--- config.mk ---
export PLATFORM = asap7
export DESIGN_NAME = vga_timing_gen
export DESIGN_NICKNAME = d
export VERILOG_FILES = /design/src/rtl/vga_timing_pkg.sv /design/src/rtl/vga_axis_counter.sv /design/src/rtl/vga_timing_gen.sv
export SDC_FILE = /design/constraint.sdc
export NUM_CORES = 1
export LEC_CHECK = 0
export BUFFER_PORTS_ARGS = -buffer_cell BUFx2_ASAP7_75t_R
export CELL_PAD_IN_SITES_DETAIL_PLACEMENT = 1
export CELL_PAD_IN_SITES_GLOBAL_PLACEMENT = 1
export CORE_MARGIN = 2
export CORE_UTILIZATION = 45
export CORNER = TC
export CTS_CLUSTER_SIZE = 40
export DETAILED_ROUTE_END_ITERATION = 16
export PLACE_DENSITY_LB_ADDON = 0.2
export REMOVE_ABC_BUFFERS = 1
export SYNTH_ARGS = -nofsm -noshare
export SYNTH_HDL_FRONTEND = slang
export SYNTH_SLANG_ARGS = --single-unit
--- constraint.sdc ---
# times in ps, capacitances in fF
create_clock -name clk -period 620 [get_ports clk]
set_input_delay 124 -clock clk [delete_from_list [all_inputs] [get_ports clk]]
set_output_delay 124 -clock clk [all_outputs]
set_load 0.5 [all_outputs]
--- src/rtl/vga_timing_pkg.sv ---
// Shared timing sets and helpers for the parametrised VGA timing generator.
package vga_timing_pkg;

    // Lengths of the four segments of one axis, in pixels or lines.
    typedef struct packed {
        int sync;
        int bp;
        int active;
        int fp;
    } axis_t;

    // A complete video mode: both axes plus the asserted sync levels.
    typedef struct packed {
        axis_t h;
        axis_t v;
        logic  hs_pol;
        logic  vs_pol;
    } mode_t;

    localparam mode_t VGA_640x480_60 = '{
        h: '{96, 48, 640, 16},
        v: '{2, 29, 480, 10},
        hs_pol: 1'b0,
        vs_pol: 1'b0
    };

    localparam mode_t SVGA_800x600_60 = '{
        h: '{128, 88, 800, 40},
        v: '{4, 23, 600, 1},
        hs_pol: 1'b1,
        vs_pol: 1'b1
    };

    // Total period of one axis (pixels per line or lines per frame).
    function automatic int axis_total(int sync, int bp, int active, int fp);
        return sync + bp + active + fp;
    endfunction

endpackage

--- src/rtl/vga_axis_counter.sv ---
// One axis of the timing generator: a wrapping counter that parks at its last
// value, plus sync/active decode of the value it will hold after this edge.
module vga_axis_counter
    import vga_timing_pkg::*;
#(
    parameter int SYNC   = 96,
    parameter int BP     = 48,
    parameter int ACTIVE = 640,
    parameter int FP     = 16,
    parameter int CW     = 10
) (
    input  logic          clk,
    input  logic          rst_n,
    input  logic          step,
    input  logic          park,
    output logic [CW-1:0] cnt,
    output logic [CW-1:0] next_cnt,
    output logic          wrap,
    output logic          in_sync,
    output logic          in_active
);

    localparam int            TOTAL     = axis_total(SYNC, BP, ACTIVE, FP);
    localparam logic [CW-1:0] LAST      = CW'(TOTAL - 1);
    localparam logic [CW-1:0] SYNC_END  = CW'(SYNC);
    localparam logic [CW-1:0] ACT_FIRST = CW'(SYNC + BP);
    localparam logic [CW-1:0] ACT_LAST  = CW'(SYNC + BP + ACTIVE - 1);

    // Terminal count: a step taken now wraps the axis back to zero.
    assign wrap = (cnt == LAST);

    // Next counter value; park wins over step so the axis restarts cleanly.
    always_comb begin
        // NOTE: default first so every path assigns next_cnt and no latch is inferred.
        next_cnt = cnt;
        if (park) begin
            next_cnt = LAST;
        end else if (step) begin
            next_cnt = wrap ? '0 : cnt + CW'(1);
        end
    end

    // Decode the value the counter is about to take, so registered outputs line up with cnt.
    assign in_sync   = (next_cnt < SYNC_END);
    assign in_active = (next_cnt >= ACT_FIRST) && (next_cnt <= ACT_LAST);

    // Counter register; resets into the parked position.
    always_ff @(posedge clk or negedge rst_n) begin
        // NOTE: non-blocking assignments for all state so every register samples pre-edge values.
        if (!rst_n) begin
            cnt <= LAST;
        end else begin
            cnt <= next_cnt;
        end
    end

endmodule

--- src/rtl/vga_timing_gen.sv ---
// Parametrised VGA sync/timing generator with pixel-clock enable, run/park
// control, active-area coordinates and line/frame strobes. Every output is a
// register loaded from the next counter values, so all outputs move together.
module vga_timing_gen
    import vga_timing_pkg::*;
#(
    parameter int   CW       = 10,
    parameter int   H_SYNC   = VGA_640x480_60.h.sync,
    parameter int   H_BP     = VGA_640x480_60.h.bp,
    parameter int   H_ACTIVE = VGA_640x480_60.h.active,
    parameter int   H_FP     = VGA_640x480_60.h.fp,
    parameter int   V_SYNC   = VGA_640x480_60.v.sync,
    parameter int   V_BP     = VGA_640x480_60.v.bp,
    parameter int   V_ACTIVE = VGA_640x480_60.v.active,
    parameter int   V_FP     = VGA_640x480_60.v.fp,
    parameter logic HS_POL   = VGA_640x480_60.hs_pol,
    parameter logic VS_POL   = VGA_640x480_60.vs_pol
) (
    input  logic          clk,
    input  logic          rst_n,
    input  logic          pix_en,
    input  logic          run,
    output logic          hsync,
    output logic          vsync,
    output logic [CW-1:0] hc,
    output logic [CW-1:0] vc,
    output logic          vidon,
    output logic [CW-1:0] px_x,
    output logic [CW-1:0] px_y,
    output logic          vblank,
    output logic          line_start,
    output logic          frame_start
);

    localparam int H_TOTAL = axis_total(H_SYNC, H_BP, H_ACTIVE, H_FP);
    localparam int V_TOTAL = axis_total(V_SYNC, V_BP, V_ACTIVE, V_FP);

    localparam logic [CW-1:0] PX_OFF = CW'(H_SYNC + H_BP);
    localparam logic [CW-1:0] PY_OFF = CW'(V_SYNC + V_BP);

    // Refuse to build a generator whose counters cannot hold a full line or frame.
    if (H_TOTAL > 2**CW) begin : g_h_too_wide
        $error("vga_timing_gen: H_TOTAL does not fit in CW bits");
    end
    if (V_TOTAL > 2**CW) begin : g_v_too_wide
        $error("vga_timing_gen: V_TOTAL does not fit in CW bits");
    end

    logic [CW-1:0] h_next;
    logic [CW-1:0] v_next;
    logic          h_wrap;
    logic          v_wrap;
    logic          h_in_sync;
    logic          v_in_sync;
    logic          h_in_active;
    logic          v_in_active;
    logic          park;
    logic          tick;
    logic          vid_next;

    assign park     = ~run;
    assign tick     = run & pix_en;
    assign vid_next = run & h_in_active & v_in_active;

    vga_axis_counter #(
        .SYNC(H_SYNC), .BP(H_BP), .ACTIVE(H_ACTIVE), .FP(H_FP), .CW(CW)
    ) u_h (
        .clk(clk), .rst_n(rst_n), .step(pix_en), .park(park),
        .cnt(hc), .next_cnt(h_next), .wrap(h_wrap),
        .in_sync(h_in_sync), .in_active(h_in_active)
    );

    vga_axis_counter #(
        .SYNC(V_SYNC), .BP(V_BP), .ACTIVE(V_ACTIVE), .FP(V_FP), .CW(CW)
    ) u_v (
        .clk(clk), .rst_n(rst_n), .step(pix_en & h_wrap), .park(park),
        .cnt(vc), .next_cnt(v_next), .wrap(v_wrap),
        .in_sync(v_in_sync), .in_active(v_in_active)
    );

    // Registered decode with polarity applied; parked values on reset or run=0.
    always_ff @(posedge clk or negedge rst_n) begin
        if (!rst_n) begin
            hsync       <= ~HS_POL;
            vsync       <= ~VS_POL;
            vidon       <= 1'b0;
            px_x        <= '0;
            px_y        <= '0;
            vblank      <= 1'b1;
            line_start  <= 1'b0;
            frame_start <= 1'b0;
        end else begin
            hsync       <= (run && h_in_sync) ? HS_POL : ~HS_POL;
            vsync       <= (run && v_in_sync) ? VS_POL : ~VS_POL;
            vidon       <= vid_next;
            px_x        <= vid_next ? (h_next - PX_OFF) : '0;
            px_y        <= vid_next ? (v_next - PY_OFF) : '0;
            vblank      <= ~(run & v_in_active);
            line_start  <= tick & h_wrap;
            frame_start <= tick & h_wrap & v_wrap;
        end
    end

endmodule

## Word level (Yosys, flattened, before mapping)

Cells that the tools add are included.

| storage, ports and cells | value |
|---|---|
| register bits after elaboration | 46 |
| input port bits | 4 |
| output and inout port bits | 46 |
| logic and storage cells | 44 |

| cells by class | value |
|---|---|
| $add $sub $neg | 4 |
| order comparisons | 6 |
| eq/ne operators | 2 |
| mux-type cells | 10 |
| bitwise operators | 8 |
| reductions and logical operators | 4 |

Operators by type and width:

| operator | count |
|---|---|
| 10-bit two-way mux | 8 |
| 10-bit by 1-bit adder with 10-bit output, second input constant | 2 |
| 10-bit == test, second input constant | 2 |
| 10-bit by 5-bit >= comparator with 1-bit output, second input constant | 1 |
| 10-bit by 8-bit >= comparator with 1-bit output, second input constant | 1 |
| 10-bit less-or-equal comparator, second input constant | 1 |
| 10-bit by 9-bit less-or-equal comparator with 1-bit output, second input constant | 1 |
| 10-bit by 2-bit less-than comparator with 1-bit output, second input constant | 1 |
| 10-bit by 7-bit less-than comparator with 1-bit output, second input constant | 1 |
| 10-bit by 5-bit subtractor with 10-bit output, second input constant | 1 |
| 10-bit by 8-bit subtractor with 10-bit output, second input constant | 1 |
| 1-bit AND | 7 |
| 1-bit logical AND | 4 |
| 1-bit two-way mux | 2 |
| 1-bit inverter | 1 |

## Longest topological paths before layout

Gate-level depths: netlist of the first run.

| depth | value |
|---|---|
| depth in word-level cells | 9 |
| mapped depth | 11 |
| gate-level depth less buffers | 9 |

## Hierarchy

A second synthesis of the first run with hierarchy kept.

| second synthesis, totals | value |
|---|---|
| cell total of the unflattened synthesis | 271 |
| area total of the unflattened synthesis | 38.666 um^2 |

By module, submodules not included:

| module | times used | cells an instance | area each (um^2) | seq. area each (um^2) |
|---|---|---|---|---|
| vga_timing_gen | 1 | 114 | 17.715 | 9.856 |
| vga_axis_counter (u_v) | 1 | 79 | 10.658 | 3.791 |
| vga_axis_counter (u_h) | 1 | 78 | 10.293 | 3.791 |

## Worst setup path before layout of the first run

No wires, ideal clock.

| path | value |
|---|---|
| path type | in2reg |
| start point | input pix_en |
| end point | register px_x[5] |
| library setup time | 21.8 ps |
| arrival | 430.7 ps |
| required time | 598.2 ps |
| slack | 167.5 ps |
| stages | 9 |
| buffers on the path | 1 |
| path through | INVx2 OR3x2 OR5x1 AO32x2 INVx4 AND5x2 OA21x2 BUFx6f AND4x2 |

| on the way | value |
|---|---|
| longest elaborated chain between the ends | 7 |
| elaborated cells on any way between the ends | 15 |
| classes of those cells | 1 x add/sub; 4 x order compare; 5 x mux; 3 x bitwise; 2 x reduce/logical |

RTL lines:

| item | RTL line | RTL |
|---|---|---|
| start: declaration | vga_timing_gen.sv:21 | `input logic pix_en,` |
| 1-bit AND (*) | vga_timing_gen.sv:76 | `.clk(clk), .rst_n(rst_n), .step(pix_en & h_wrap), .park(park),` |
| 10-bit two-way mux (*) | vga_axis_counter.sv:38 | `end else if (step) begin` |
| 10-bit two-way mux (*) | vga_axis_counter.sv:36 | `if (park) begin` |
| via u_v.next_cnt[3] | vga_axis_counter.sv:17 | `output logic [CW-1:0] next_cnt,` |
| 10-bit by 5-bit >= comparator with 1-bit output or 10-bit by 9-bit less-or-equal comparator with 1-bit output (tied branches) | vga_axis_counter.sv:45 | `assign in_active = (next_cnt >= ACT_FIRST) && (next_cnt <= ACT_LAST);` |
| 1-bit logical AND (*) | vga_axis_counter.sv:45 |  |
| 1-bit AND (*) | vga_timing_gen.sv:63 | `assign vid_next = run & h_in_active & v_in_active;` |
| 10-bit two-way mux (*) | vga_timing_gen.sv:96 | `px_x <= vid_next ? (h_next - PX_OFF) : '0;` |
| end signal: assignment | vga_timing_gen.sv:96 |  |
| end: declaration | vga_timing_gen.sv:28 | `output logic [CW-1:0] px_x,` |

The timed path passes the listed nets; every way through them passes the cells marked *.

## Final worst setup path of the first run

| path | value |
|---|---|
| start point | register u_h.cnt[1] |
| end point | register px_x[5] |

| on the way | value |
|---|---|
| elaborated cells on any way between the ends | 18 |
| classes of those cells | 2 x add/sub; 4 x order compare; 1 x eq/ne; 6 x mux; 3 x bitwise; 2 x reduce/logical |

RTL lines:

| item | RTL line | RTL |
|---|---|---|
| start: declaration | vga_axis_counter.sv:16 | `output logic [CW-1:0] cnt,` |
| start signal: assignment | vga_axis_counter.sv:53 | `cnt <= next_cnt;` |
| 10-bit == test (*) | vga_axis_counter.sv:30 | `assign wrap = (cnt == LAST);` |
| 1-bit AND (*) | vga_timing_gen.sv:76 |  |
| 10-bit two-way mux (*) | vga_axis_counter.sv:38 |  |
| 10-bit two-way mux (*) | vga_axis_counter.sv:36 |  |
| via u_v.next_cnt[3] | vga_axis_counter.sv:17 |  |
| 10-bit by 5-bit >= comparator with 1-bit output or 10-bit by 9-bit less-or-equal comparator with 1-bit output (tied branches) | vga_axis_counter.sv:45 |  |
| 1-bit logical AND (*) | vga_axis_counter.sv:45 |  |
| 1-bit AND (*) | vga_timing_gen.sv:63 |  |
| 10-bit two-way mux (*) | vga_timing_gen.sv:96 |  |

Marks and branches as above.

==> results of run 1 <==
## state kept, by name (all words and copies together), names as in the netlist
name         cells
vidon            1
u_h.cnt         10
vblank           1
frame_start      1
px_y             9
u_v.cnt         10
line_start       1
vsync            1
hsync            1
px_x            10
## through the flow
step | power [mW] | cell area (µm²)
floorplan | 0.103 | 38.9
global placement | 0.114 | 44.4
detailed placement | 0.115 | 44.4
CTS | 0.164 | 45.3
global route | 0.169 | 45.3
finish | 0.163 | 45.3
## final timing paths
path | start | endpoint | slack, ps | depth (start not counted)
setup reg to reg | u_h.cnt[1] | px_x[5] | 123 | 8
hold reg to reg | u_v.cnt[3] | frame_start | 83 | 2
max in group asynchronous | rst_n | hsync | 421 | 1
hold / removal | u_v.cnt[3] | frame_start | 83 | 2
setup / recovery | u_h.cnt[1] | px_x[5] | 123 | 8
min in group asynchronous | rst_n | px_y[2] | 103 | 1
## where the power goes
group	leakage [nW]	switching [mW]	internal [mW]
logic	26.4	0.0291	0.0203
registers	7.06	0.00443	0.0589
clock network	1.02	0.0272	0.0233
total	34.5	0.0607	0.102
## synth_stat cells (all sizes together)
library cell  count  area, µm²
NOR2              7      0.612
TIEHI             1     0.0437
NAND3             4      0.642
AND4              7      0.729
OR5               4      0.467
XNOR2            13       2.08
AO31              2      0.467
DFFASRHQN        45       17.1
OA211             5      0.583
AND3             19       1.75
BUF              10      0.948
OA21              7      0.714
AND2             11      0.962
AND5              7      0.991
AOI221            2      0.408
OAI21             8      0.933
OR4              13       1.33
AO32              2      0.248
XOR2              1      0.160
NOR3              3      0.481
TIELO             1     0.0437
AO21             11      0.962
OR3               9      0.816
OA31              3      0.656
OR2               4      0.350
NAND2             9      0.787
INV              58       2.71
## tightest hold or removal path, cell delays in order, from the launching register on
cell and delay [ps]:
DFFASRHQNx1 70, OR3x1 25, NOR3x1 14
## cells by family (layout without fill, tap and decap cells)
| logic type | after synthesis | after routing | synth area share (%) |
|---|---|---|---|
| buf+inv | 68 | 115 | 9.65 |
| flops | 45 | 45 | 45.0 |
| simple gates | 97 | 97 | 26.1 |
| xor+xnor | 14 | 14 | 5.92 |
| other cells | 2 | 46 | 0.231 |
| compound gates | 40 | 40 | 13.1 |
## layer usage
layer	vias to the layer above	GRT usage (%)
M5	0	1.81
M7	-	0
M2	1500	12.1
M3	131	12.3
M6	0	0
M1	1027	-
M4	35	1.70
## final cells by class
type / count / area, µm² / area share, %
tie: 46 / 2.01 / 4.44
inverter: 58 / 2.71 / 5.99
clock buffer: 8 / 0.846 / 1.87
tap: 66 / 1.92 / 4.25
timing repair buffer: 49 / 3.59 / 7.92
multi-input combinational: 151 / 17.1 / 37.8
sequential: 45 / 17.1 / 37.7
==> results.py, run 1 <==
metrics = {
    "grt": {
        "grt_max_degree": 46,
        "grt_overflow": 0,
        "grt_pass1_wl_um": 1330,
        "gr-usage-all-layers_pct": 5.76,
        "grt_pass1_vias": 2592,
    },
    "critical_path": {
        "crit_chain": "OR4x1, OR3x2, OR5x1, AO32x2, INVx4, AND5x2, OA21x2, AND4x2",
        "path_delay_family": "simple AND/OR/NAND/NOR gates",
        "crit_slowest_cell": "DFFASRHQNx1",
        "path_max_fanout": 20,
        "end_kind": "flip-flop",
        "cp.required_ps": 663,
        "slowest_delay_ps": 89,
        "crit_arrival_ps": 540,
        "cp-start-kind": "flip-flop",
        "crit_type": "reg2reg",
        "critPathBufInv": 1,
    },
    "pwr": {
        "power_density_nw_per_um2": 3600,
        "power_leakage_nw": 34.5,
        "peakVddDrop_v": 0.000996,
    },
    "final_layout": {
        "n_fill_cell": 626,
        "area_delta_synth_final_pct": 19.3,
        "utilization_pct": 55.7,
        "nets": 360,
        "final_cell_mix": "BUFx2 (54), INVx1 (51), DFFASRHQNx1 (45), TIEHIx1 (45)",
        "mostFrequentLayoutCell": "BUFx2",
        "antennaDiodeCount": 0,
        "drive_gt1_share_pct": 33.9,
        "final_cell_count_no_fill": 423,
    },
    "logic_synthesis": {
        "synth_cell_types": 38,
        "synth_area_um2": 37.9,
        "yosys_register_bits": 45,
        "ys_seq_area_share_pct": 45.0,
        "yosys_warnings": 1,
        "syn_avg_cell_area_um2": 0.143,
        "synth_cells": 266,
    },
    "drt": {
        "drtPass1Iterations": 3,
        "via_count": 2693,
        "wl_m4_um": 55,
        "highest_layer": "M5",
        "drt_iter0_markers": 95,
        "wire_per_inst_um": 1.96,
        "drtAntennaViolNets": 0,
        "vias_per_cell": 6.37,
        "m2_length_um": 321,
        "wl_m3_um": 421,
        "route.detailed.drc": 0,
        "wl_um": 828,
    },
    "clocking": {
        "worstSkewPairLatency_ps": 57,
        "cts_root_buf": "BUFx2",
        "numCtsBuffers": 5,
        "clkTransAtPathRegs_ps": 39,
        "cts.path.max_buffers": 2,
        "cts_resized": 0,
        "cts.hold.buffers_added": 0,
        "htreeDepth": 2,
        "cts_tree": "done",
        "clock_sinks": 45,
        "postCtsSetupBuffers": 0,
    },
    "floorplan": {
        "ios": 50,
        "die_area_um2": 174,
        "die_w_um": 13.2,
        "core_um2": 81.3,
        "initial_core_util_pct": 46.7,
        "die_h_um": 13.2,
        "floorplan.rows": 33,
    },
    "timing": {
        "rsz0062_at_grt": "no",
        "max_slew_margin_pct": 32.5,
        "timing.final.crit_share_pct": 80.2,
        "hold_slack_ps": 82.8,
        "worst_slew_pin_slew_ps": 216,
        "skew_ps": 6.85,
        "maxSlewViolCount": 0,
        "hold_viol": 0,
        "finalSetupTns_ps": 0,
        "fmax_ghz": 2.01,
        "fin_ws_ps": 123,
        "min_period_ps": 497,
        "setup_violations": 0,
    },
    "status": {
        "outcome": "complete, no violations",
    },
    "job": {
        "cap_violations": 0,
    },
    "place": {
        "gp_congestion": 0.571,
        "dp_cells": 415,
        "dp_slack_ps": 96.9,
        "io_buffers": 48,
        "hpwl_um": 638,
    },
    "hold_path": {
        "min_path_type": "reg2reg",
    },
}
(Power assumes the default switching activity.)
==> run 2: changes to the inputs <==
==> constraint.sdc (replaced) <==
# times in ps, capacitances in fF
create_clock -name clk -period 500 [get_ports clk]
set_input_delay 100 -clock clk [delete_from_list [all_inputs] [get_ports clk]]
set_output_delay 100 -clock clk [all_outputs]
set_load 0.5 [all_outputs]
==> results.py, run 2 (synthesis gave the netlist of run 1 again) <==
metrics = {
    "timing": {
        "rsz0062_at_grt": "no",
        "setup_violations": 0,
        "hold_viol": 0,
        "worst_slew_pin_slew_ps": 220,
        "timing.final.crit_share_pct": 92.0,
        "min_period_ps": 460,
        "fin_ws_ps": 40.0,
        "fmax_ghz": 2.17,
        "maxSlewViolCount": 0,
        "skew_ps": 5.19,
        "finalSetupTns_ps": 0,
        "max_slew_margin_pct": 31.2,
        "hold_slack_ps": 79.3,
    },
    "critical_path": {
        "cp-start-kind": "flip-flop",
        "path_delay_family": "simple AND/OR/NAND/NOR gates",
        "crit_slowest_cell": "DFFASRHQNx1",
        "crit_chain": "OR4x1, OR3x2, OR5x1, AO32x2, INVx4, AND5x2, OA21x2, AND4x2",
        "critPathBufInv": 1,
        "end_kind": "flip-flop",
        "cp.required_ps": 539,
        "crit_type": "reg2reg",
        "crit_arrival_ps": 499,
        "path_max_fanout": 20,
        "slowest_delay_ps": 83,
    },
    "drt": {
        "drt_iter0_markers": 66,
        "drtAntennaViolNets": 0,
        "wire_per_inst_um": 2.05,
        "vias_per_cell": 6.53,
        "via_count": 2815,
        "route.detailed.drc": 0,
        "wl_um": 882,
        "drtPass1Iterations": 4,
    },
    "grt": {
        "gr-usage-all-layers_pct": 6.08,
        "grt_pass1_vias": 2562,
        "grt_max_degree": 46,
        "grt_overflow": 0,
        "grt_pass1_wl_um": 1380,
    },
    "pwr": {
        "p_total_uw": 209,
        "power_density_nw_per_um2": 4540,
        "peakVddDrop_v": 0.00129,
        "power_leakage_nw": 35.7,
    },
    "final_layout": {
        "nets": 368,
        "stdcell_area_um2": 46.0,
        "top_regs": "px_x: 10 flops, u_h.cnt: 10 flops, u_v.cnt: 10 flops",
        "antennaDiodeCount": 0,
        "ff_latch_area_um2": 17.1,
        "utilization_pct": 56.6,
        "drive_gt1_share_pct": 35.3,
        "area_delta_synth_final_pct": 21.4,
        "multi_input_area_um2": 17.1,
        "final_cell_mix": "BUFx2 (53), INVx1 (51), DFFASRHQNx1 (45), TIEHIx1 (45)",
        "mostFrequentLayoutCell": "BUFx2",
        "final_cell_count_no_fill": 431,
        "n_fill_cell": 605,
    },
    "hold_path": {
        "min_path_type": "in2async",
    },
    "floorplan": {
        "die_area_um2": 174,
        "core_um2": 81.3,
        "floorplan.rows": 33,
        "die_w_um": 13.2,
        "initial_core_util_pct": 46.7,
        "die_h_um": 13.2,
        "ios": 50,
    },
    "clocking": {
        "cts_root_buf": "BUFx2",
        "numCtsBuffers": 5,
        "worstSkewPairLatency_ps": 56,
        "cts_tree": "done",
        "cts_resized": 0,
        "postCtsSetupBuffers": 0,
        "clock_sinks": 45,
        "cts.hold.buffers_added": 0,
        "clkTransAtPathRegs_ps": 40,
        "htreeDepth": 2,
        "cts.path.max_buffers": 2,
    },
    "status": {
        "outcome": "complete, no violations",
    },
    "place": {
        "dp_cells": 423,
        "dp_slack_ps": 46.5,
        "gp_congestion": 0.577,
        "io_buffers": 48,
        "postPlaceCellArea_um2": 45.1,
        "hpwl_um": 685,
    },
    "job": {
        "cap_violations": 0,
    },
}
-- run 2: changes by cell type in the layout (fill, tap and decap cells not counted) --
| cell | before | now |
|---|---|---|
| BUFx3 | 1 | 9 |
| BUFx8 | 0 | 2 |
| BUFx10 | 2 | 1 |
| BUFx2 | 54 | 53 |
-- run 2: final timing paths --
check                      slack (ps)        from     endpoint  cells after the start
setup / recovery                   40  u_h.cnt[4]      px_x[5]                      8
hold / removal                     79       rst_n      px_y[3]                      1
setup reg to reg                   40  u_h.cnt[4]      px_x[5]                      8
hold reg to reg                    83  u_v.cnt[9]  frame_start                      2
max in group asynchronous         323       rst_n   u_h.cnt[4]                      1
min in group clk                   80         run   line_start                      4
-- run 2: power by group --
group / leakage [nW] / switching [mW] / total (mW) / internal (mW)
logic: 27.5 / 0.0390 / 0.0661 / 0.0271
clock network: 1.13 / 0.0343 / 0.0662 / 0.0319
registers: 7.06 / 0.00368 / 0.0766 / 0.0730
total: 35.7 / 0.0770 / 0.209 / 0.132
-- run 2: layout make-up --
| cell class | instances | share of cell area (%) |
|---|---|---|
| tie | 46 | 4.37 |
| timing repair buffer | 57 | 9.31 |
| tap | 66 | 4.18 |
| sequential | 45 | 37.0 |
| inverter | 58 | 5.89 |
| clock buffer | 8 | 1.99 |
| multi-input combinational | 151 | 37.2 |
-- run 2: worst register-to-register path: stages, from the launching register on --
cell and delay, ps:
DFFASRHQNx1 83, OR4x1 52, OR3x2 48, OR5x1 56
AO32x2 49, INVx4 13, AND5x2 42, OA21x2 53
AND4x2 49
-- run 2: per-layer routing --
layer	GRT usage, %	vias up	routed length (µm)
M2	12.9	1596	335
M5	1.65	0	25
M3	12.9	139	455
M4	1.92	37	66
M1	-	1043	-
M6	0	0	0
M7	0	-	0
